This design was run with a modified .lib file in place of the original IHP SG13G2 PDK's. Gate delays, capacitances and power were changed (see the excerpt below), so these are not the results of the original IHP SG13G2. The PDK's .lef, .gds and wire RC files are unchanged.

**config.mk**
```make
export PLATFORM = ihp-sg13g2
export DESIGN_NAME = apb_master_arbiter_flat
export DESIGN_NICKNAME = d
export VERILOG_FILES = /design/src/rtl/apb_arb_pkg.sv /design/src/rtl/apb_master_arbiter_if.sv /design/src/rtl/apb_rr_pick.sv /design/src/rtl/apb_master_arbiter.sv /design/src/flat_wrapper.sv
export SDC_FILE = /design/constraint.sdc
export NUM_CORES = 1
export LEC_CHECK = 0
export ABC_AREA = 1
export BUFFER_PORTS_ARGS = -buffer_cell sg13g2_buf_1
export CORE_UTILIZATION = 50
export CTS_CLUSTER_DIAMETER = 30
export CTS_CLUSTER_SIZE = 7
export DETAILED_ROUTE_END_ITERATION = 10
export HOLD_SLACK_MARGIN = 0.15
export LIB_FILES = /design/modified/sg13g2_stdcell_typ_1p20V_25C.lib
export PLACE_DENSITY = 0.8
export SYNTH_ARGS = -nofsm -noshare
export SYNTH_HDL_FRONTEND = slang
export SYNTH_SLANG_ARGS = --single-unit
```
**constraint.sdc**
```tcl
create_clock -name pclk -period 0.9 [get_ports pclk]
set_input_delay 0.18 -clock pclk [delete_from_list [all_inputs] [get_ports pclk]]
set_output_delay 0.18 -clock pclk [all_outputs]
set_load 0.02 [all_outputs]
```
**src/rtl/apb_arb_pkg.sv**
```systemverilog
// Shared types for the two-requester APB master: FSM encoding, default timeout, requester index.
package apb_arb_pkg;

  typedef enum logic [1:0] {
    ST_IDLE   = 2'd0,
    ST_SETUP  = 2'd1,
    ST_ACCESS = 2'd2
  } state_e;

  localparam int TIMEOUT_DEF = 16;

  typedef logic req_idx_t;

endpackage

```
**src/rtl/apb_master_arbiter_if.sv**
```systemverilog
// Requester handshakes plus the shared APB bus; master = arbiter view, slave = environment view.
interface apb_master_arbiter_if #(
  parameter int ADDR_W = 8,
  parameter int DATA_W = 8
);
  logic              req0_valid, req0_write, req0_gnt, req0_done, req0_err;
  logic [ADDR_W-1:0] req0_addr;
  logic [DATA_W-1:0] req0_wdata, req0_rdata;

  logic              req1_valid, req1_write, req1_gnt, req1_done, req1_err;
  logic [ADDR_W-1:0] req1_addr;
  logic [DATA_W-1:0] req1_wdata, req1_rdata;

  logic              psel, penable, pwrite, pready, pslverr;
  logic [ADDR_W-1:0] paddr;
  logic [DATA_W-1:0] pwdata, prdata;

  modport master (
    input  req0_valid, req0_write, req0_addr, req0_wdata,
    input  req1_valid, req1_write, req1_addr, req1_wdata,
    output req0_gnt, req0_done, req0_rdata, req0_err,
    output req1_gnt, req1_done, req1_rdata, req1_err,
    output psel, penable, pwrite, paddr, pwdata,
    input  prdata, pready, pslverr
  );

  modport slave (
    output req0_valid, req0_write, req0_addr, req0_wdata,
    output req1_valid, req1_write, req1_addr, req1_wdata,
    input  req0_gnt, req0_done, req0_rdata, req0_err,
    input  req1_gnt, req1_done, req1_rdata, req1_err,
    input  psel, penable, pwrite, paddr, pwdata,
    output prdata, pready, pslverr
  );
endinterface

```
**src/rtl/apb_rr_pick.sv**
```systemverilog
// Combinational 2-way round-robin pick: on a tie the requester that did not win last time goes.
module apb_rr_pick
  import apb_arb_pkg::*;
(
  input  logic [1:0] valid,
  input  req_idx_t   last_gnt,
  output req_idx_t   gnt_idx,
  output logic       any
);
  always_comb begin
    any     = |valid;
    gnt_idx = valid[1] & (~valid[0] | ~last_gnt);
  end
endmodule

```
**src/rtl/apb_master_arbiter.sv**
```systemverilog
// Shares one APB bus between two requesters: round-robin grant, SETUP/ACCESS sequencing,
// pready wait states and a timeout abort. Every output is registered.
module apb_master_arbiter
  import apb_arb_pkg::*;
#(
  parameter int TIMEOUT = TIMEOUT_DEF,
  parameter int ADDR_W  = 8,
  parameter int DATA_W  = 8
) (
  input  logic                 pclk,
  input  logic                 preset_n,
  apb_master_arbiter_if.master bus
);
  localparam logic [1:0] IDLE   = ST_IDLE;
  localparam logic [1:0] SETUP  = ST_SETUP;
  localparam logic [1:0] ACCESS = ST_ACCESS;
  localparam int         CNT_W  = $clog2(TIMEOUT + 1);

  logic [1:0]       state;
  logic [CNT_W-1:0] wait_cnt;
  req_idx_t         last_gnt, owner, pick_idx;
  logic             pick_any;

  apb_rr_pick u_pick (
    .valid    ({bus.req1_valid, bus.req0_valid}),
    .last_gnt (last_gnt),
    .gnt_idx  (pick_idx),
    .any      (pick_any)
  );

  logic              nxt_write, finish, timed_out, start, fin_err;
  logic [ADDR_W-1:0] nxt_addr;
  logic [DATA_W-1:0] nxt_wdata, fin_rdata;

  always_comb begin
    nxt_write = pick_idx ? bus.req1_write : bus.req0_write;
    nxt_addr  = pick_idx ? bus.req1_addr  : bus.req0_addr;
    nxt_wdata = pick_idx ? bus.req1_wdata : bus.req0_wdata;
    timed_out = !bus.pready;
    finish    = (state == ACCESS) && (bus.pready || (wait_cnt == CNT_W'(TIMEOUT - 1)));
    // A completing transfer can hand the bus straight to the next winner without visiting IDLE.
    start     = pick_any && ((state == IDLE) || finish);
    fin_err   = timed_out || bus.pslverr;
    fin_rdata = (timed_out || bus.pwrite) ? '0 : bus.prdata;
  end

  always_ff @(posedge pclk or negedge preset_n) begin
    if (!preset_n) begin
      state          <= IDLE;
      wait_cnt       <= '0;
      last_gnt       <= 1'b1;
      owner          <= 1'b0;
      bus.psel       <= 1'b0;
      bus.penable    <= 1'b0;
      bus.pwrite     <= 1'b0;
      bus.paddr      <= '0;
      bus.pwdata     <= '0;
      bus.req0_gnt   <= 1'b0;
      bus.req1_gnt   <= 1'b0;
      bus.req0_done  <= 1'b0;
      bus.req1_done  <= 1'b0;
      bus.req0_rdata <= '0;
      bus.req1_rdata <= '0;
      bus.req0_err   <= 1'b0;
      bus.req1_err   <= 1'b0;
    end else begin
      bus.req0_gnt  <= start && !pick_idx;
      bus.req1_gnt  <= start &&  pick_idx;
      bus.req0_done <= finish && !owner;
      bus.req1_done <= finish &&  owner;

      if (finish && !owner) begin
        bus.req0_rdata <= fin_rdata;
        bus.req0_err   <= fin_err;
      end
      if (finish && owner) begin
        bus.req1_rdata <= fin_rdata;
        bus.req1_err   <= fin_err;
      end

      case (state)
        SETUP: begin
          bus.penable <= 1'b1;
          wait_cnt    <= '0;
          state       <= ACCESS;
        end
        ACCESS: begin
          if (finish) bus.penable <= 1'b0;
          else        wait_cnt    <= wait_cnt + 1'b1;
        end
        default: ;
      endcase

      if (start) begin
        bus.psel   <= 1'b1;
        bus.pwrite <= nxt_write;
        bus.paddr  <= nxt_addr;
        bus.pwdata <= nxt_wdata;
        owner      <= pick_idx;
        last_gnt   <= pick_idx;
        state      <= SETUP;
      end else if (finish) begin
        bus.psel   <= 1'b0;
        bus.pwrite <= 1'b0;
        bus.paddr  <= '0;
        bus.pwdata <= '0;
        state      <= IDLE;
      end else if (state != IDLE && state != SETUP && state != ACCESS) begin
        state <= IDLE;
      end
    end
  end
endmodule

```
**src/flat_wrapper.sv**
```systemverilog
// flat-port wrapper written by rule: the top's interface ports become plain ports
module apb_master_arbiter_flat import apb_arb_pkg::*;
#(
  parameter int TIMEOUT = TIMEOUT_DEF,
  parameter int ADDR_W  = 8,
  parameter int DATA_W  = 8
)
  (pclk, preset_n, bus_req0_valid, bus_req0_write, bus_req0_addr, bus_req0_wdata, bus_req1_valid, bus_req1_write, bus_req1_addr, bus_req1_wdata, bus_req0_gnt, bus_req0_done, bus_req0_rdata, bus_req0_err, bus_req1_gnt, bus_req1_done, bus_req1_rdata, bus_req1_err, bus_psel, bus_penable, bus_pwrite, bus_paddr, bus_pwdata, bus_prdata, bus_pready, bus_pslverr);
  apb_master_arbiter_if #(.ADDR_W(ADDR_W), .DATA_W(DATA_W)) bus_i ();
  input  logic pclk;
  input  logic preset_n;
  input wire logic [$bits(bus_i.req0_valid)-1:0] bus_req0_valid;
  input wire logic [$bits(bus_i.req0_write)-1:0] bus_req0_write;
  input wire logic [$bits(bus_i.req0_addr)-1:0] bus_req0_addr;
  input wire logic [$bits(bus_i.req0_wdata)-1:0] bus_req0_wdata;
  input wire logic [$bits(bus_i.req1_valid)-1:0] bus_req1_valid;
  input wire logic [$bits(bus_i.req1_write)-1:0] bus_req1_write;
  input wire logic [$bits(bus_i.req1_addr)-1:0] bus_req1_addr;
  input wire logic [$bits(bus_i.req1_wdata)-1:0] bus_req1_wdata;
  output wire logic [$bits(bus_i.req0_gnt)-1:0] bus_req0_gnt;
  output wire logic [$bits(bus_i.req0_done)-1:0] bus_req0_done;
  output wire logic [$bits(bus_i.req0_rdata)-1:0] bus_req0_rdata;
  output wire logic [$bits(bus_i.req0_err)-1:0] bus_req0_err;
  output wire logic [$bits(bus_i.req1_gnt)-1:0] bus_req1_gnt;
  output wire logic [$bits(bus_i.req1_done)-1:0] bus_req1_done;
  output wire logic [$bits(bus_i.req1_rdata)-1:0] bus_req1_rdata;
  output wire logic [$bits(bus_i.req1_err)-1:0] bus_req1_err;
  output wire logic [$bits(bus_i.psel)-1:0] bus_psel;
  output wire logic [$bits(bus_i.penable)-1:0] bus_penable;
  output wire logic [$bits(bus_i.pwrite)-1:0] bus_pwrite;
  output wire logic [$bits(bus_i.paddr)-1:0] bus_paddr;
  output wire logic [$bits(bus_i.pwdata)-1:0] bus_pwdata;
  input wire logic [$bits(bus_i.prdata)-1:0] bus_prdata;
  input wire logic [$bits(bus_i.pready)-1:0] bus_pready;
  input wire logic [$bits(bus_i.pslverr)-1:0] bus_pslverr;
  assign bus_i.req0_valid = bus_req0_valid;
  assign bus_i.req0_write = bus_req0_write;
  assign bus_i.req0_addr = bus_req0_addr;
  assign bus_i.req0_wdata = bus_req0_wdata;
  assign bus_i.req1_valid = bus_req1_valid;
  assign bus_i.req1_write = bus_req1_write;
  assign bus_i.req1_addr = bus_req1_addr;
  assign bus_i.req1_wdata = bus_req1_wdata;
  assign bus_req0_gnt = bus_i.req0_gnt;
  assign bus_req0_done = bus_i.req0_done;
  assign bus_req0_rdata = bus_i.req0_rdata;
  assign bus_req0_err = bus_i.req0_err;
  assign bus_req1_gnt = bus_i.req1_gnt;
  assign bus_req1_done = bus_i.req1_done;
  assign bus_req1_rdata = bus_i.req1_rdata;
  assign bus_req1_err = bus_i.req1_err;
  assign bus_psel = bus_i.psel;
  assign bus_penable = bus_i.penable;
  assign bus_pwrite = bus_i.pwrite;
  assign bus_paddr = bus_i.paddr;
  assign bus_pwdata = bus_i.pwdata;
  assign bus_i.prdata = bus_prdata;
  assign bus_i.pready = bus_pready;
  assign bus_i.pslverr = bus_pslverr;
  apb_master_arbiter #(.TIMEOUT(TIMEOUT), .ADDR_W(ADDR_W), .DATA_W(DATA_W)) u_core (.pclk(pclk), .preset_n(preset_n), .bus(bus_i));
endmodule
```
**ihp-sg13g2_excerpts/config.mk**
```make
# Excerpt of ihp-sg13g2/config.mk
# The design's config.mk overrides what is set with ?=.
export DONT_USE_CELLS += \
sg13g2_lgcp_1 \
sg13g2_sighold \
sg13g2_slgcp_1 \
sg13g2_dfrbp_2
export IO_PLACER_V ?= Metal2
export IO_PLACER_H ?= Metal3
export MIN_ROUTING_LAYER    ?= Metal2
export MAX_ROUTING_LAYER    ?= Metal5
```
**ihp-sg13g2_excerpts/tech.lef**
```lef
# Excerpt of ihp-sg13g2/lef/sg13g2_tech.lef
LAYER Metal1
  TYPE ROUTING ;
  DIRECTION HORIZONTAL ;
  PITCH 0.42 ;
  WIDTH 0.16 ;
END Metal1
LAYER Metal2
  TYPE ROUTING ;
  DIRECTION VERTICAL ;
  PITCH 0.48 ;
  WIDTH 0.20 ;
END Metal2
LAYER Metal3
  TYPE ROUTING ;
  DIRECTION HORIZONTAL ;
  PITCH 0.42 ;
  WIDTH 0.20 ;
END Metal3
LAYER Metal4
  TYPE ROUTING ;
  DIRECTION VERTICAL ;
  PITCH 0.48 ;
  WIDTH 0.20 ;
END Metal4
LAYER Metal5
  TYPE ROUTING ;
  DIRECTION HORIZONTAL ;
  PITCH 0.42 ;
  WIDTH 0.20 ;
END Metal5
# Excerpt of ihp-sg13g2/lef/sg13g2_stdcell.lef
SITE CoreSite
  CLASS CORE ;
  SIZE 0.48 BY 3.78 ;
END CoreSite
```
**ihp-sg13g2_excerpts/setRC.tcl**
```tcl
# Excerpt of ihp-sg13g2/setRC.tcl
# kohm/um and pF/um, for estimates until the routed wires are extracted.
set_layer_rc -layer Metal2 -resistance 2.53519E-03 -capacitance 1.69121E-04
set_layer_rc -layer Metal3 -resistance 1.54329E-03 -capacitance 1.82832E-04
set_layer_rc -layer Metal4 -resistance 6.31424E-04 -capacitance 1.66454E-04
set_layer_rc -layer Metal5 -resistance 6.84051E-04 -capacitance 8.57431E-05
set_wire_rc -signal -resistance 2.07259E-03 -capacitance 1.73072E-04
set_wire_rc -clock -resistance 2.48603E-03 -capacitance 1.44812E-04
```
**ihp-sg13g2_excerpts/modified/cells.lib**
```liberty
/* modified .lib (not the original values) */
/* Excerpt of the modified library that the flow read. It holds, for a selection of cell families,
   the type with the most instances after synthesis (run 1). Some cells of the worst setup path
   after synthesis (run 1) are included. Some of that path's arcs have their delay table, with only
   the index points near the path's slews and loads. The other tables are samples, cut to their
   first index points. Other cells, attributes and tables are omitted. */
/* /design/modified/sg13g2_stdcell_typ_1p20V_25C.lib (modified) */
library (sg13g2_stdcell_typ_1p20V_25C) {
  delay_model : table_lookup;
  capacitive_load_unit (1,pf);
  leakage_power_unit : "1pW";
  time_unit : "1ns";
  voltage_unit : "1V";
  input_threshold_pct_fall : 50;
  input_threshold_pct_rise : 50;
  nom_voltage : 1.2;
  output_threshold_pct_fall : 50;
  output_threshold_pct_rise : 50;
  slew_lower_threshold_pct_fall : 20;
  slew_lower_threshold_pct_rise : 20;
  slew_upper_threshold_pct_fall : 80;
  slew_upper_threshold_pct_rise : 80;
  power_lut_template (POWER_7x7ds1) {
    variable_1 : input_transition_time;
    variable_2 : total_output_net_capacitance;
  }
  lu_table_template (TIMING_DELAY_7x7ds1) {
    variable_1 : input_net_transition;
    variable_2 : total_output_net_capacitance;
  }
  power_lut_template (passive_POWER_7x1ds1) {
    variable_1 : input_transition_time;
  }
  cell (sg13g2_a21oi_1) {
    area : 9.072;
    cell_leakage_power : 222.085;
    pin (Y) {
      direction : "output";
      function : "!((A1*A2)+B1)";
      timing () {
        related_pin : "A2";
        timing_sense : negative_unate;
        timing_type : combinational;
        cell_rise (TIMING_DELAY_7x7ds1) {
          index_1 ("0.0186, 0.0966, 0.174");
          index_2 ("0.001, 0.0234");
          values ( \
            "0.0461542, 0.156619", \
            "0.0698246, 0.184495", \
            "0.0841142, 0.20788" \
          );
        }
      }
    }
    pin (A1) {
      direction : "input";
      capacitance : 0.0030742;
      rise_capacitance : 0.00304564;
      fall_capacitance : 0.00310276;
    }
    pin (A2) {
      direction : "input";
      capacitance : 0.00311048;
      rise_capacitance : 0.00315774;
      fall_capacitance : 0.00306322;
    }
    pin (B1) {
      direction : "input";
      capacitance : 0.00293586;
      rise_capacitance : 0.00300778;
      fall_capacitance : 0.00286395;
    }
  }
  cell (sg13g2_buf_1) {
    area : 7.2576;
    cell_leakage_power : 204.086;
    pin (X) {
      direction : "output";
      function : "A";
    }
    pin (A) {
      direction : "input";
      capacitance : 0.00233129;
      rise_capacitance : 0.00236151;
      fall_capacitance : 0.00230107;
    }
  }
  cell (sg13g2_buf_2) {
    area : 9.072;
    pin (X) {
      direction : "output";
      function : "A";
      timing () {
        related_pin : "A";
        timing_sense : positive_unate;
        timing_type : combinational;
        cell_fall (TIMING_DELAY_7x7ds1) {
          index_1 ("0.0966, 0.174, 0.3294");
          index_2 ("0.001, 0.0468, 0.078");
          values ( \
            "0.0671568, 0.110503, 0.134807", \
            "0.0836156, 0.128276, 0.152685", \
            "0.106835, 0.154779, 0.179148" \
          );
        }
      }
    }
    pin (A) {
      direction : "input";
      capacitance : 0.00269784;
      rise_capacitance : 0.00274289;
      fall_capacitance : 0.00265279;
    }
  }
  cell (sg13g2_dfrbpq_1) {
    area : 48.9888;
    cell_leakage_power : 1373.29;
    pin (Q) {
      direction : "output";
      function : "IQ";
      timing () {
        related_pin : "CLK";
        timing_sense : non_unate;
        timing_type : rising_edge;
        cell_rise (TIMING_DELAY_7x7ds1) {
          index_1 ("0.0186, 0.0966");
          index_2 ("0.001, 0.0234");
          values ( \
            "0.129739, 0.183891", \
            "0.160923, 0.215553" \
          );
        }
      }
    }
    pin (CLK) {
      direction : "input";
      capacitance : 0.00310204;
      rise_capacitance : 0.00332567;
      fall_capacitance : 0.00284114;
      internal_power () {
        rise_power (passive_POWER_7x1ds1) {
          index_1 ("0.0186, 0.0966, 0.174");
          values ( \
            "0.0114887, 0.0110869, 0.0111144" \
          );
        }
      }
    }
    pin (D) {
      direction : "input";
      capacitance : 0.00158997;
      rise_capacitance : 0.00157867;
      fall_capacitance : 0.00160129;
    }
    pin (RESET_B) {
      direction : "input";
      capacitance : 0.00569706;
      rise_capacitance : 0.00570818;
      fall_capacitance : 0.00568779;
    }
    ff (IQ,IQN) {
      clear : "RESET_B'";
      clocked_on : "CLK";
      next_state : "D";
    }
  }
  cell (sg13g2_inv_1) {
    area : 5.4432;
    cell_leakage_power : 102.695;
    pin (Y) {
      direction : "output";
      function : "!(A)";
      timing () {
        related_pin : "A";
        timing_sense : negative_unate;
        timing_type : combinational;
        cell_rise (TIMING_DELAY_7x7ds1) {
          index_1 ("0.0186, 0.0966, 0.174");
          index_2 ("0.001, 0.0234");
          values ( \
            "0.0180969, 0.0747093", \
            "0.0350534, 0.112094", \
            "0.0435242, 0.141706" \
          );
        }
      }
      internal_power () {
        related_pin : "A";
        rise_power (POWER_7x7ds1) {
          index_1 ("0.0186, 0.0966");
          index_2 ("0.001, 0.0234");
          values ( \
            "0.00144245, 0.0018549", \
            "0.00144202, 0.00162531" \
          );
        }
      }
    }
    pin (A) {
      direction : "input";
      capacitance : 0.00381371;
      rise_capacitance : 0.00388254;
      fall_capacitance : 0.00374489;
    }
  }
  cell (sg13g2_nand2_1) {
    area : 7.2576;
    cell_leakage_power : 198.239;
    pin (Y) {
      direction : "output";
      function : "!(A*B)";
    }
    pin (A) {
      direction : "input";
      capacitance : 0.00271277;
      rise_capacitance : 0.00275198;
      fall_capacitance : 0.00267357;
    }
    pin (B) {
      direction : "input";
      capacitance : 0.00279943;
      rise_capacitance : 0.00291027;
      fall_capacitance : 0.00268859;
    }
  }
  cell (sg13g2_nand2_2) {
    area : 10.8864;
    pin (Y) {
      direction : "output";
      function : "!(A*B)";
      timing () {
        related_pin : "B";
        timing_sense : negative_unate;
        timing_type : combinational;
        cell_fall (TIMING_DELAY_7x7ds1) {
          index_1 ("0.0186, 0.0966");
          index_2 ("0.001, 0.0468");
          values ( \
            "0.0338752, 0.134517", \
            "0.0579291, 0.171855" \
          );
        }
      }
    }
    pin (A) {
      direction : "input";
      capacitance : 0.00525612;
      rise_capacitance : 0.00534317;
      fall_capacitance : 0.00516909;
    }
    pin (B) {
      direction : "input";
      capacitance : 0.00537034;
      rise_capacitance : 0.00559517;
      fall_capacitance : 0.00514551;
    }
  }
  cell (sg13g2_nor2_1) {
    area : 7.2576;
    cell_leakage_power : 125.214;
    pin (Y) {
      direction : "output";
      function : "!(A+B)";
      timing () {
        related_pin : "B";
        timing_sense : negative_unate;
        timing_type : combinational;
        cell_fall (TIMING_DELAY_7x7ds1) {
          index_1 ("0.0186, 0.0966, 0.174");
          index_2 ("0.001, 0.0234");
          values ( \
            "0.0166734, 0.0560429", \
            "0.0328293, 0.0910336", \
            "0.0414531, 0.117159" \
          );
        }
      }
      internal_power () {
        related_pin : "B";
        rise_power (POWER_7x7ds1) {
          index_1 ("0.0186, 0.0966");
          index_2 ("0.001, 0.0234, 0.039");
          values ( \
            "0.00161027, 0.00191146, 0.00191327", \
            "0.00155014, 0.00172886, 0.00175447" \
          );
        }
      }
    }
    pin (A) {
      direction : "input";
      capacitance : 0.00285824;
      rise_capacitance : 0.00283145;
      fall_capacitance : 0.00288503;
    }
    pin (B) {
      direction : "input";
      capacitance : 0.00274392;
      rise_capacitance : 0.0028132;
      fall_capacitance : 0.00267462;
    }
  }
  cell (sg13g2_nor2_2) {
    area : 10.8864;
    pin (Y) {
      direction : "output";
      function : "!(A+B)";
      timing () {
        related_pin : "B";
        timing_sense : negative_unate;
        timing_type : combinational;
        cell_rise (TIMING_DELAY_7x7ds1) {
          index_1 ("0.0186, 0.0966");
          index_2 ("0.001, 0.0234, 0.039");
          values ( \
            "0.0236063, 0.0754811, 0.110181", \
            "0.0392045, 0.101264, 0.136743" \
          );
        }
      }
    }
    pin (A) {
      direction : "input";
      capacitance : 0.00545512;
      rise_capacitance : 0.00541214;
      fall_capacitance : 0.0054981;
    }
    pin (B) {
      direction : "input";
      capacitance : 0.00526806;
      rise_capacitance : 0.00540605;
      fall_capacitance : 0.00513006;
    }
  }
}
```
Results with the modified .lib:
[Use of the excerpt's cells after synthesis (run 1)]
Cells by type
  inv_1: count 74, area 402.8 µm²
  dfrbpq_1: count 50, area 2449.4 µm²
  nor2_1: count 46, area 333.8 µm²
  nand2_1: count 35, area 254.0 µm²
  a21oi_1: count 27, area 244.9 µm²
  buf_1: count 8, area 58.1 µm²
  nand2_2: count 3, area 32.7 µm²
  nor2_2: count 3, area 32.7 µm²
  buf_2: count 3, area 27.2 µm²
  types not in the excerpt (7): count 56, area 595.1 µm²
  all cells: count 305, area 4430.8 µm²

[Cell delays on the worst setup path before layout (run 1)]
OpenSTA, ideal clock, no wires.
Launch
  kind: flip-flop to flip-flop
  launch clock arrival: 0.0000 ns
Arc by arc
  dfrbpq_1: timing arc CLK -> Q, edge in and out rise -> rise, slew at the input 0.0000 ns, fanout 4, load 0.0144 pF, arc delay 0.1546 ns
  nand2_2: timing arc B -> Y, edge in and out rise -> fall, slew at the input 0.0569 ns, fanout 4, load 0.0141 pF, arc delay 0.0763 ns
  nor4_2: timing arc D -> Y, edge in and out fall -> rise, slew at the input 0.0584 ns, fanout 3, load 0.0110 pF, arc delay 0.1030 ns
  nor2_1: timing arc B -> Y, edge in and out rise -> fall, slew at the input 0.1183 ns, fanout 1, load 0.0051 pF, arc delay 0.0469 ns
  nor2_2: timing arc B -> Y, edge in and out fall -> rise, slew at the input 0.0318 ns, fanout 4, load 0.0200 pF, arc delay 0.0717 ns
  nand2_2: timing arc A -> Y, edge in and out rise -> fall, slew at the input 0.0813 ns, fanout 10, load 0.0267 pF, arc delay 0.1114 ns
  buf_2: timing arc A -> X, edge in and out fall -> fall, slew at the input 0.0979 ns, fanout 10, load 0.0313 pF, arc delay 0.0961 ns
  a21oi_1: timing arc A2 -> Y, edge in and out fall -> rise, slew at the input 0.0421 ns, fanout 1, load 0.0016 pF, arc delay 0.0562 ns
End of the path
  arrival time: 0.7162 ns
  data required time: 0.7998 ns
  setup slack: 0.0835 ns

Results with the modified .lib:
==> reports/qor.txt, run 1 <==
Detailed Place HPWL - 7.63 mm
Core Region - 8490 µm²
Syn avg cell area - 14.5 µm²
Initial antenna violation count - 0
PwrDens - 1410 nW/µm²
Rows - 24
Sequential cell area - 2450 µm²
Placer Congestion - 0.518
Top-Level Pins - 89
First-pass GRT wire length - 14.4 mm
# setup viols final - 0
CP Launch Point - u_core.wait_cnt[0]$_DFFE_PN0P_
Final ANT Viol Nets - 0
P_int - 0.00562 W
Req. time, crit path - 0.96 ns
Synth warn - 1
Synth Cell Area - 4430 µm²
Fill count - 444
Max Root-Sink Buffers - 2
CTS tree - done
Root Buffer Master - buf_4
Total Power - 0.00804 W
Largest fanout on the critical path - 8
CP Launch Type - flip-flop
GR peak layer - Metal2
Grt ovf - 0
Post-layout instance area - 5700 µm²
Syn Nets - 353
# diodes - 0
Synth Register Bits - 50
Min-delay src - bus_pslverr
Initial Util - 0.522
Die ar. - 16,700 µm²
Maximum VDD drop - 7.44 mV
DR vias/cell - 5.29
P_sw - 0.00242 W
Largest net degree at the start of global routing - 9
Slew Limit Headroom - 0.939
Area after DPL - 5320 µm²
Total clock sinks - 50
Setup CP Type - reg2reg
Hold Slack - 0.181 ns
Area leader, netlist - dfrbpq_1
PortBufs - 88
H-Tree Depth - 3
Cells after Synth - 305
P_leak - 378 nW
Area of the multi-input gates - 1630 µm²
Later-pin clock latency in the skew report - 0.16 ns
Hold WC Path Type - in2reg
Period utilization - 0.955
Total wire length - 9.55 mm
Arr. time, crit path - 0.92 ns
Share of cells above drive strength 1 - 0.117
Inserted Clock Buffers - 9
N_taps - 0
Hold Fails Final Rpt - 0
Drt initial violations - 113
Clock Skew - 0.00424 ns
Gate power share - 0.299
FMAX - 1.16 GHz
Fin. max-slew vios - 0
WL/cell - 21.6 µm
GR Layer Usage Metal3 - 0.109
WHS Path Cells - 3
Die X-Extent - 129 µm
Clock slew at reported path FFs - 0.04 ns
Setup WS pre-CTS - 0.00155 ns
Period minus WS final - 0.859 ns
Yosys cell types - 16
Primary FF master, synth - dfrbpq_1
Area grow syn2layout - 28.6%
DRC errors left - 0
Clock network fraction of design power - 0.111
Top cells by area, synth - dfrbpq_1 (55%), inv_1 (9.1%), nor4_1 (8.4%)
Metal4 usage - 0.000862
Vias in the first global route - 2,346
Routed vias - 2,345
Reg2reg start - u_core.wait_cnt[0]$_DFFE_PN0P_
Max-fanout violation count - 0
MaxCap Viol Count - 0
Sw Ratio - 0.300
Seq pwr share - 0.590
CP Capture Type - flip-flop
Post-synth top cells - inv_1 (74), dfrbpq_1 (50), nor2_1 (46)
Status - finished, final reports clean
Worst setup margin - 0.0406 ns
Count leader, synth - inv_1
Final core utilization - 0.671
Metal2 Use GR - 0.219
1st-pass router iterations - 4
GRT Total Usage - 0.0787
Nets - 487
Seq/Total Area, Yosys - 0.553
Die extent in y - 129 µm
Depth of the worst register-to-register path - 9
Worst slew pin tran - 0.153 ns
Synth top area share - 0.553
per-layer routing:
metal,share of wire,vias to the layer above,wire length (µm)
Metal4,0.040,0,379
Metal5,0,-,0
Metal3,0.39,59,3720
Metal1,-,1266,-
Metal2,0.57,1020,5450
cells by family after synthesis:
family,after synthesis,synth area share
AND/OR/NAND/NOR,142,0.278
flip-flops,50,0.553
buffers and inverters,85,0.110
AO/OA/AOI/OAI,28,0.0586
layout by cell type, fill, tap and decap left out, drive strengths merged:
cell type	n
nor2	49
dfrbpq	50
a21oi	28
nor4	35
nor2b	10
nor3	9
nand2	38
buf	143
inv	80
nand2b	1
sequential cells by signal (all words and copies together), names as in the netlist, 2 cells and up:
name	count
u_core.wait_cnt	5
u_core.bus.req1_rdata	8
u_core.bus.pwdata	8
u_core.bus.req0_rdata	8
u_core.state	2
u_core.bus.paddr	8
path summary, 6_finish.rpt:
| kind | end | slack [ns] |
|---|---|---|
| worst max-delay path | u_core.bus.pwdata[3]$_DFFE_PN0P_ | 0.04 |
| worst min-delay path | u_core.bus.req0_err$_DFFE_PN0P_ | 0.18 |
| worst max register to register | u_core.bus.pwdata[3]$_DFFE_PN0P_ | 0.04 |
| worst min register to register | u_core.wait_cnt[4]$_DFFE_PN0P_ | 0.23 |
| max in group asynchronous | u_core.bus.paddr[4]$_DFFE_PN0P_ | 0.43 |
| min in group asynchronous | u_core.bus.pwdata[2]$_DFFE_PN0P_ | 0.27 |
final cells by class:
type,count,share of cell area
clock buffers,9,0.0229
flip-flops and latches,50,0.431
clock inverters,6,0.00573
repair buffers,134,0.183
inverters,74,0.0716
multi-input cells,170,0.286
metrics by stage:
step	setup TNS (ns)	instances
2_1_floorplan	0	305
3_3_place_gp	0	420
3_5_place_dp	0	420
4_1_cts	-0.0683	437
5_1_grt	-0.0346	443
6_report	0	443
power groups by stage:
| stage | combinational, W | sequential, W | clock (W) |
|---|---|---|---|
| floorplan | 0.000938 | 0.00517 | 0 |
| global route | 0.00267 | 0.00483 | 0.000985 |
| CTS | 0.00234 | 0.00475 | 0.000909 |
| finish | 0.00240 | 0.00474 | 0.000895 |
| detailed placement | 0.00231 | 0.00477 | 0 |
| global placement | 0.00224 | 0.00475 | 0 |
critical path, cell delays in order (launching register included):
cell and delay (ns):
dfrbpq_2 0.17, nand2_2 0.07, nor4_2 0.10, buf_1 0.07
nor3_2 0.03, buf_8 0.06, buf_1 0.08, nor4_1 0.09
nor2_1 0.05, nand2_1 0.04
timing repair:
action                                 in CTS  in global routing
setup buffers                               2                  6
hold buffers                                0                  0
gates resized for setup                     3                 20
setup endpoints to repair                   2                 42
pin swaps                                   1                  6
endpoints found under the hold margin       0                  0
cloned                                      0                  0
No activity file was read; power rests on OpenSTA's default activity.
==> run 2, diff against run 1 <==
--- a/config.mk
+++ b/config.mk
@@ -7,13 +7,14 @@
 export LEC_CHECK = 0
 export ABC_AREA = 1
 export BUFFER_PORTS_ARGS = -buffer_cell sg13g2_buf_1
-export CORE_UTILIZATION = 50
+export CORE_ASPECT_RATIO = 1.4
+export CORE_UTILIZATION = 40
 export CTS_CLUSTER_DIAMETER = 30
 export CTS_CLUSTER_SIZE = 7
 export DETAILED_ROUTE_END_ITERATION = 10
 export HOLD_SLACK_MARGIN = 0.15
 export LIB_FILES = /design/modified/sg13g2_stdcell_typ_1p20V_25C.lib
-export PLACE_DENSITY = 0.8
+export PLACE_DENSITY = 0.66
 export SYNTH_ARGS = -nofsm -noshare
 export SYNTH_HDL_FRONTEND = slang
 export SYNTH_SLANG_ARGS = --single-unit
Results with the modified .lib:
==> reports/qor.txt, run 2 (same netlist as run 1, synthesis figures left out) <==
Hold WC Path Type - in2reg (unchanged)
Die X-Extent - 124 µm (was 129 µm)
Initial Util - 0.415 (was 0.522)
CP Launch Type - flip-flop (unchanged)
Largest fanout on the critical path - 4 (was 8)
Total Power - 0.00832 W (was 0.00804 W)
DRC errors left - 0 (unchanged)
Nets - 496 (was 487)
Fill count - 645 (was 444)
PortBufs - 88 (unchanged)
1st-pass router iterations - 4 (unchanged)
# setup viols final - 5 (was 0)
Final ANT Viol Nets - 0 (unchanged)
Most frequent cells in the layout - buf_1 (120), inv_1 (79), dfrbpq_1 (48), nor2_1 (39) (was buf_1 (119), inv_1 (77), dfrbpq_1 (47), nor2_1 (45), nand2_1 (35))
Die ar. - 19,800 µm² (was 16,700 µm²)
P_leak - 597 nW (was 378 nW)
GRT Total Usage - 0.0652 (was 0.0787)
Period utilization - 1.01 (was 0.955)
Fin. max-slew vios - 0 (unchanged)
Placer Congestion - 0.553 (was 0.518)
WL/cell - 20.9 µm (was 21.6 µm)
Area of the multi-input gates - 1710 µm² (was 1630 µm²)
Failing checks - setup timing
Clock network fraction of design power - 0.107 (was 0.111)
Hold buffer count at cts - 0 (unchanged)
Largest net degree at the start of global routing - 9 (unchanged)
Maximum VDD drop - 7.92 mV (was 7.44 mV)
Grt ovf - 0 (unchanged)
Initial antenna violation count - 0 (unchanged)
# diodes - 0 (unchanged)
Total clock sinks - 50 (unchanged)
Max-fanout violation count - 0 (unchanged)
CTS tree - done (unchanged)
N_taps - 0 (unchanged)
Sequential cell area - 2450 µm² (about the same)
Gate power share - 0.320 (was 0.299)
Commonest non-fill, non-tap cell in the layout - buf_1 (unchanged)
Core Region - 10,700 µm² (was 8490 µm²)
Finished Layout Cells - 452 (was 443)
Status - finished with violations (was finished, final reports clean)
Routed vias - 2,295 (was 2,345)
MaxCap Viol Count - 0 (unchanged)
First-pass GRT wire length - 14.4 mm (about the same)
Clock slew at reported path FFs - 0.03 ns (was 0.04 ns)
Period minus WS final - 0.912 ns (was 0.859 ns)
DR vias/cell - 5.08 (was 5.29)
Hold Slack - 0.186 ns (was 0.181 ns)
P_int - 0.00581 W (was 0.00562 W)
Dpl cells - 427 (was 420)
Max Root-Sink Buffers - 2 (unchanged)
Setup CP Type - reg2reg (unchanged)
Seq pwr share - 0.573 (was 0.590)
Share of cells above drive strength 1 - 0.190 (was 0.117)
Root Buffer Master - buf_4 (unchanged)
Worst slew pin tran - 0.169 ns (was 0.153 ns)
FMAX - 1.10 GHz (was 1.16 GHz)
Hold Fails Final Rpt - 0 (unchanged)
Later-pin clock latency in the skew report - 0.15 ns (was 0.16 ns)
Arr. time, crit path - 0.96 ns (was 0.92 ns)
Inserted Clock Buffers - 9 (unchanged)
Area grow syn2layout - 33.7% (was 28.6%)
Req. time, crit path - 0.95 ns (was 0.96 ns)
Vias in the first global route - 2,342 (was 2,346)
PwrDens - 1400 nW/µm² (was 1410 nW/µm²)
Die extent in y - 160 µm (was 129 µm)
Worst setup margin - -0.0118 ns (was 0.0406 ns)
Slew Limit Headroom - 0.933 (was 0.939)
Final core utilization - 0.555 (was 0.671)
Drt initial violations - 147 (was 113)
Sw Ratio - 0.301 (was 0.300)
Detailed Place HPWL - 7.61 mm (was 7.63 mm)
RSZ-0062 raised after global routing - true
P_sw - 0.00251 W (was 0.00242 W)
Clock Skew - 0.00184 ns (was 0.00424 ns)
Top-Level Pins - 89 (unchanged)
CP Capture Type - flip-flop (unchanged)
Total wire length - 9.43 mm (was 9.55 mm)
H-Tree Depth - 3 (unchanged)
Rows - 32 (was 24)
Final TNS setup - -0.0190 ns (was 0 ns)
==> run 2: cell count changes in the layout (fill, tap and decap cells not counted), sizes merged <==
cell,before,now
buf,143,152
==> run 2: layout make-up <==
cell class | instances | area share
inverters | 74 | 0.0683
clock inverters | 6 | 0.00551
clock buffers | 9 | 0.0220
repair buffers | 143 | 0.201
flip-flops and latches | 50 | 0.414
multi-input cells | 170 | 0.289
==> run 2: worst paths after layout <==
check / start / end / slack (ns) / cells after the start
max: u_core.wait_cnt[1]$_DFFE_PN0P_ / u_core.bus.req0_rdata[1]$_DFFE_PN0P_ / -0.01 / 8
min reg2reg: u_core.wait_cnt[4]$_DFFE_PN0P_ / u_core.wait_cnt[4]$_DFFE_PN0P_ / 0.23 / 1
max reg2reg: u_core.wait_cnt[1]$_DFFE_PN0P_ / u_core.bus.req0_rdata[1]$_DFFE_PN0P_ / -0.01 / 8
min in group asynchronous: preset_n / u_core.bus.paddr[2]$_DFFE_PN0P_ / 0.26 / 1
max in group asynchronous: preset_n / u_core.bus.req0_rdata[4]$_DFFE_PN0P_ / 0.41 / 3
min: bus_pslverr / u_core.bus.req1_err$_DFFE_PN0P_ / 0.19 / 3
==> run 2: metal layers <==
| layer | track usage | routed length (µm) | vias up |
|---|---|---|---|
| Metal5 | 0 | 8 | - |
| Metal4 | 0 | 140 | 2 |
| Metal3 | 0.100 | 4070 | 30 |
| Metal2 | 0.169 | 5210 | 978 |
| Metal1 | - | - | 1285 |
==> run 2: power by group through the flow <==
stage | sequential [W] | clock (W) | combinational [W]
after floorplan | 0.00517 | 0 | 0.000938
after global placement | 0.00475 | 0 | 0.00231
after detailed placement | 0.00477 | 0 | 0.00235
after CTS | 0.00474 | 0.000928 | 0.00236
after global routing | 0.00485 | 0.00101 | 0.00294
final | 0.00477 | 0.000894 | 0.00266
==> run 2: repair_timing <==
action | in CTS | in global routing
gates resized for setup | 0 | 63
setup buffers | 0 | 10
setup endpoints to repair | 0 | 38
==> run 2: critical path: stages (launching register included) <==
cell	delay, ns
dfrbpq_2	0.16
nand2_2	0.06
nor4_2	0.16
nor2_1	0.06
nor2_2	0.08
nand2_2	0.09
buf_2	0.07
buf_8	0.05
a21oi_1	0.06
==> run 2: per-stage QoR <==
stage	setup slack (ns)	instance area, µm²
global route	-0.0833	5930
finish	-0.0118	5930
floorplan	0.0835	4430
global placement	0.0728	5380
detailed placement	0.0280	5380
CTS	0.0262	5540
==> run 3, diff against run 2 <==
--- a/config.mk
+++ b/config.mk
@@ -15,6 +15,7 @@
 export HOLD_SLACK_MARGIN = 0.15
 export LIB_FILES = /design/modified/sg13g2_stdcell_typ_1p20V_25C.lib
 export PLACE_DENSITY = 0.66
+export SKIP_LAST_GASP = 1
 export SYNTH_ARGS = -nofsm -noshare
 export SYNTH_HDL_FRONTEND = slang
 export SYNTH_SLANG_ARGS = --single-unit
Results with the modified .lib:
==> reports/qor.txt, run 3 (same netlist as run 1, synthesis figures left out) <==
CTS tree - done (unchanged)
Slowest-stage cell, CP - dfrbpq_2 (unchanged)
Clock Skew - 0.00169 ns (was 0.00184 ns)
DR vias/cell - 5.08 (unchanged)
CP Launch Type - flip-flop (unchanged)
Worst slew pin tran - 0.168 ns (was 0.169 ns)
# diodes - 0 (unchanged)
PortBufs - 88 (unchanged)
Period utilization - 1.01 (about the same)
PwrDens - 1400 nW/µm² (about the same)
Top-Level Pins - 89 (unchanged)
CP Capture Type - flip-flop (unchanged)
Max-fanout violation count - 0 (unchanged)
Hold WC Path Type - in2reg (unchanged)
Largest net degree at the start of global routing - 9 (unchanged)
Nets - 496 (unchanged)
Inserted Clock Buffers - 9 (unchanged)
Detailed Place HPWL - 7.61 mm (unchanged)
RSZ-0062 raised after global routing - true (unchanged)
Most frequent cells in the layout - buf_1 (120), inv_1 (79), dfrbpq_1 (48), nor2_1 (39), nor4_1 (26) (was buf_1 (120), inv_1 (79), dfrbpq_1 (48), nor2_1 (39))
Slew Limit Headroom - 0.933 (about the same)
Initial antenna violation count - 0 (unchanged)
CP cell instances - nand2_2 -> nor4_2 -> nor2_1 -> nor2_2 -> nand2_2 -> buf_2 -> buf_8 -> a21oi_1 (unchanged)
Die extent in y - 160 µm (unchanged)
Largest fanout on the critical path - 4 (unchanged)
MaxCap Viol Count - 0 (unchanged)
Total wire length - 9.43 mm (about the same)
Initial Util - 0.415 (unchanged)
Status - finished with violations (unchanged)
# setup viols final - 5 (unchanged)
Drt initial violations - 138 (was 147)
Arr. time, crit path - 0.96 ns (about the same)
Period minus WS final - 0.912 ns (about the same)
Grt ovf - 0 (unchanged)
P_leak - 597 nW (about the same)
Clock slew at reported path FFs - 0.03 ns (about the same)
Worst setup margin - -0.0120 ns (was -0.0118 ns)
Die X-Extent - 124 µm (unchanged)
Root Buffer Master - buf_4 (unchanged)
H-Tree Depth - 3 (unchanged)
Area after DPL - 5380 µm² (unchanged)
Failing checks - setup timing (unchanged)
Final ANT Viol Nets - 0 (unchanged)
Share of cells above drive strength 1 - 0.188 (was 0.190)
First-pass GRT wire length - 14.4 mm (unchanged)
Hold Fails Final Rpt - 0 (unchanged)
Die ar. - 19,800 µm² (unchanged)
N_taps - 0 (unchanged)
Fin. max-slew vios - 0 (unchanged)
1st-pass router iterations - 4 (unchanged)
Fill count - 643 (was 645)
Hold buffer count at cts - 0 (unchanged)
Placer Congestion - 0.553 (unchanged)
Core Region - 10,700 µm² (unchanged)
Setup CP Type - reg2reg (unchanged)
Final core utilization - 0.554 (was 0.555)
Hold Slack - 0.186 ns (about the same)
DRC errors left - 0 (unchanged)
Rows - 32 (unchanged)
FMAX - 1.10 GHz (about the same)
Post-layout instance area - 5920 µm² (was 5930 µm²)
Req. time, crit path - 0.95 ns (about the same)
Total clock sinks - 50 (unchanged)
Vias in the first global route - 2,342 (unchanged)
Later-pin clock latency in the skew report - 0.15 ns (about the same)
Critical path's most frequent cell - nand2_2 (unchanged)
GRT Total Usage - 0.0652 (unchanged)
Maximum VDD drop - 7.91 mV (was 7.92 mV)
Commonest non-fill, non-tap cell in the layout - buf_1 (unchanged)
CP max stage delay - 0.16 ns (about the same)
WL/cell - 20.9 µm (about the same)
Area grow syn2layout - 33.7% (about the same)
Critical path buffer and inverter count - 2 (unchanged)
CP top delay family - simple AND/OR/NAND/NOR gates (unchanged)
Max Root-Sink Buffers - 2 (unchanged)
Routed vias - 2,295 (unchanged)
## run 3: worst register-to-register path, stage by stage (launching register included)
cell and delay [ns]:
dfrbpq_2 0.16, nand2_2 0.06, nor4_2 0.16, nor2_1 0.06, nor2_2 0.08, nand2_2 0.09
buf_2 0.07, buf_8 0.05, a21oi_1 0.06
## run 3: layout make-up
| type | instances | area (µm²) | share of cell area |
|---|---|---|---|
| multi-input combinational | 170 | 1710 | 0.289 |
| clock buffer | 9 | 131 | 0.0221 |
| inverter | 74 | 405 | 0.0683 |
| sequential | 50 | 2450 | 0.414 |
| timing repair buffer | 143 | 1190 | 0.201 |
| clock inverter | 6 | 32.7 | 0.00551 |
## run 3: per-layer routing
layer	track usage	vias to the layer above	wire length (µm)
Metal4	0	2	154
Metal5	0	-	8
Metal3	0.100	32	4060
Metal1	-	1285	-
Metal2	0.169	976	5200
## run 3: per-stage QoR
stage	setup WS (ns)	power (W)	cells	TNS, ns
floorplan	0.0835	0.00611	305	0
global placement	0.0728	0.00706	427	0
detailed placement	0.0280	0.00712	427	0
CTS	0.0262	0.00803	442	0
global route	-0.0833	0.00878	452	-1.57
finish	-0.0120	0.00831	452	-0.0194
## run 3: final timing paths
| kind | from | to | slack (ns) | depth (start not counted) |
|---|---|---|---|---|
| max in group asynchronous | preset_n | u_core.bus.req0_rdata[4]$_DFFE_PN0P_ | 0.41 | 3 |
| min | bus_pslverr | u_core.bus.req1_err$_DFFE_PN0P_ | 0.19 | 3 |
| min in group asynchronous | preset_n | u_core.bus.paddr[2]$_DFFE_PN0P_ | 0.26 | 1 |
| max reg2reg | u_core.wait_cnt[1]$_DFFE_PN0P_ | u_core.bus.req0_rdata[1]$_DFFE_PN0P_ | -0.01 | 8 |
| max | u_core.wait_cnt[1]$_DFFE_PN0P_ | u_core.bus.req0_rdata[1]$_DFFE_PN0P_ | -0.01 | 8 |
| min reg2reg | u_core.wait_cnt[4]$_DFFE_PN0P_ | u_core.wait_cnt[4]$_DFFE_PN0P_ | 0.23 | 1 |
## run 3: repair_timing
action                                 in CTS  in global routing
endpoints found under the hold margin       0                  0
gates resized for setup                     0                 62
setup endpoints to repair                   0                 38
setup buffers                               0                 10
## run 3: where the power goes
group / internal [W] / switching [W]
clock: 0.000372 / 0.000522
sequential: 0.00444 / 0.000330
combinational: 0.00100 / 0.00165
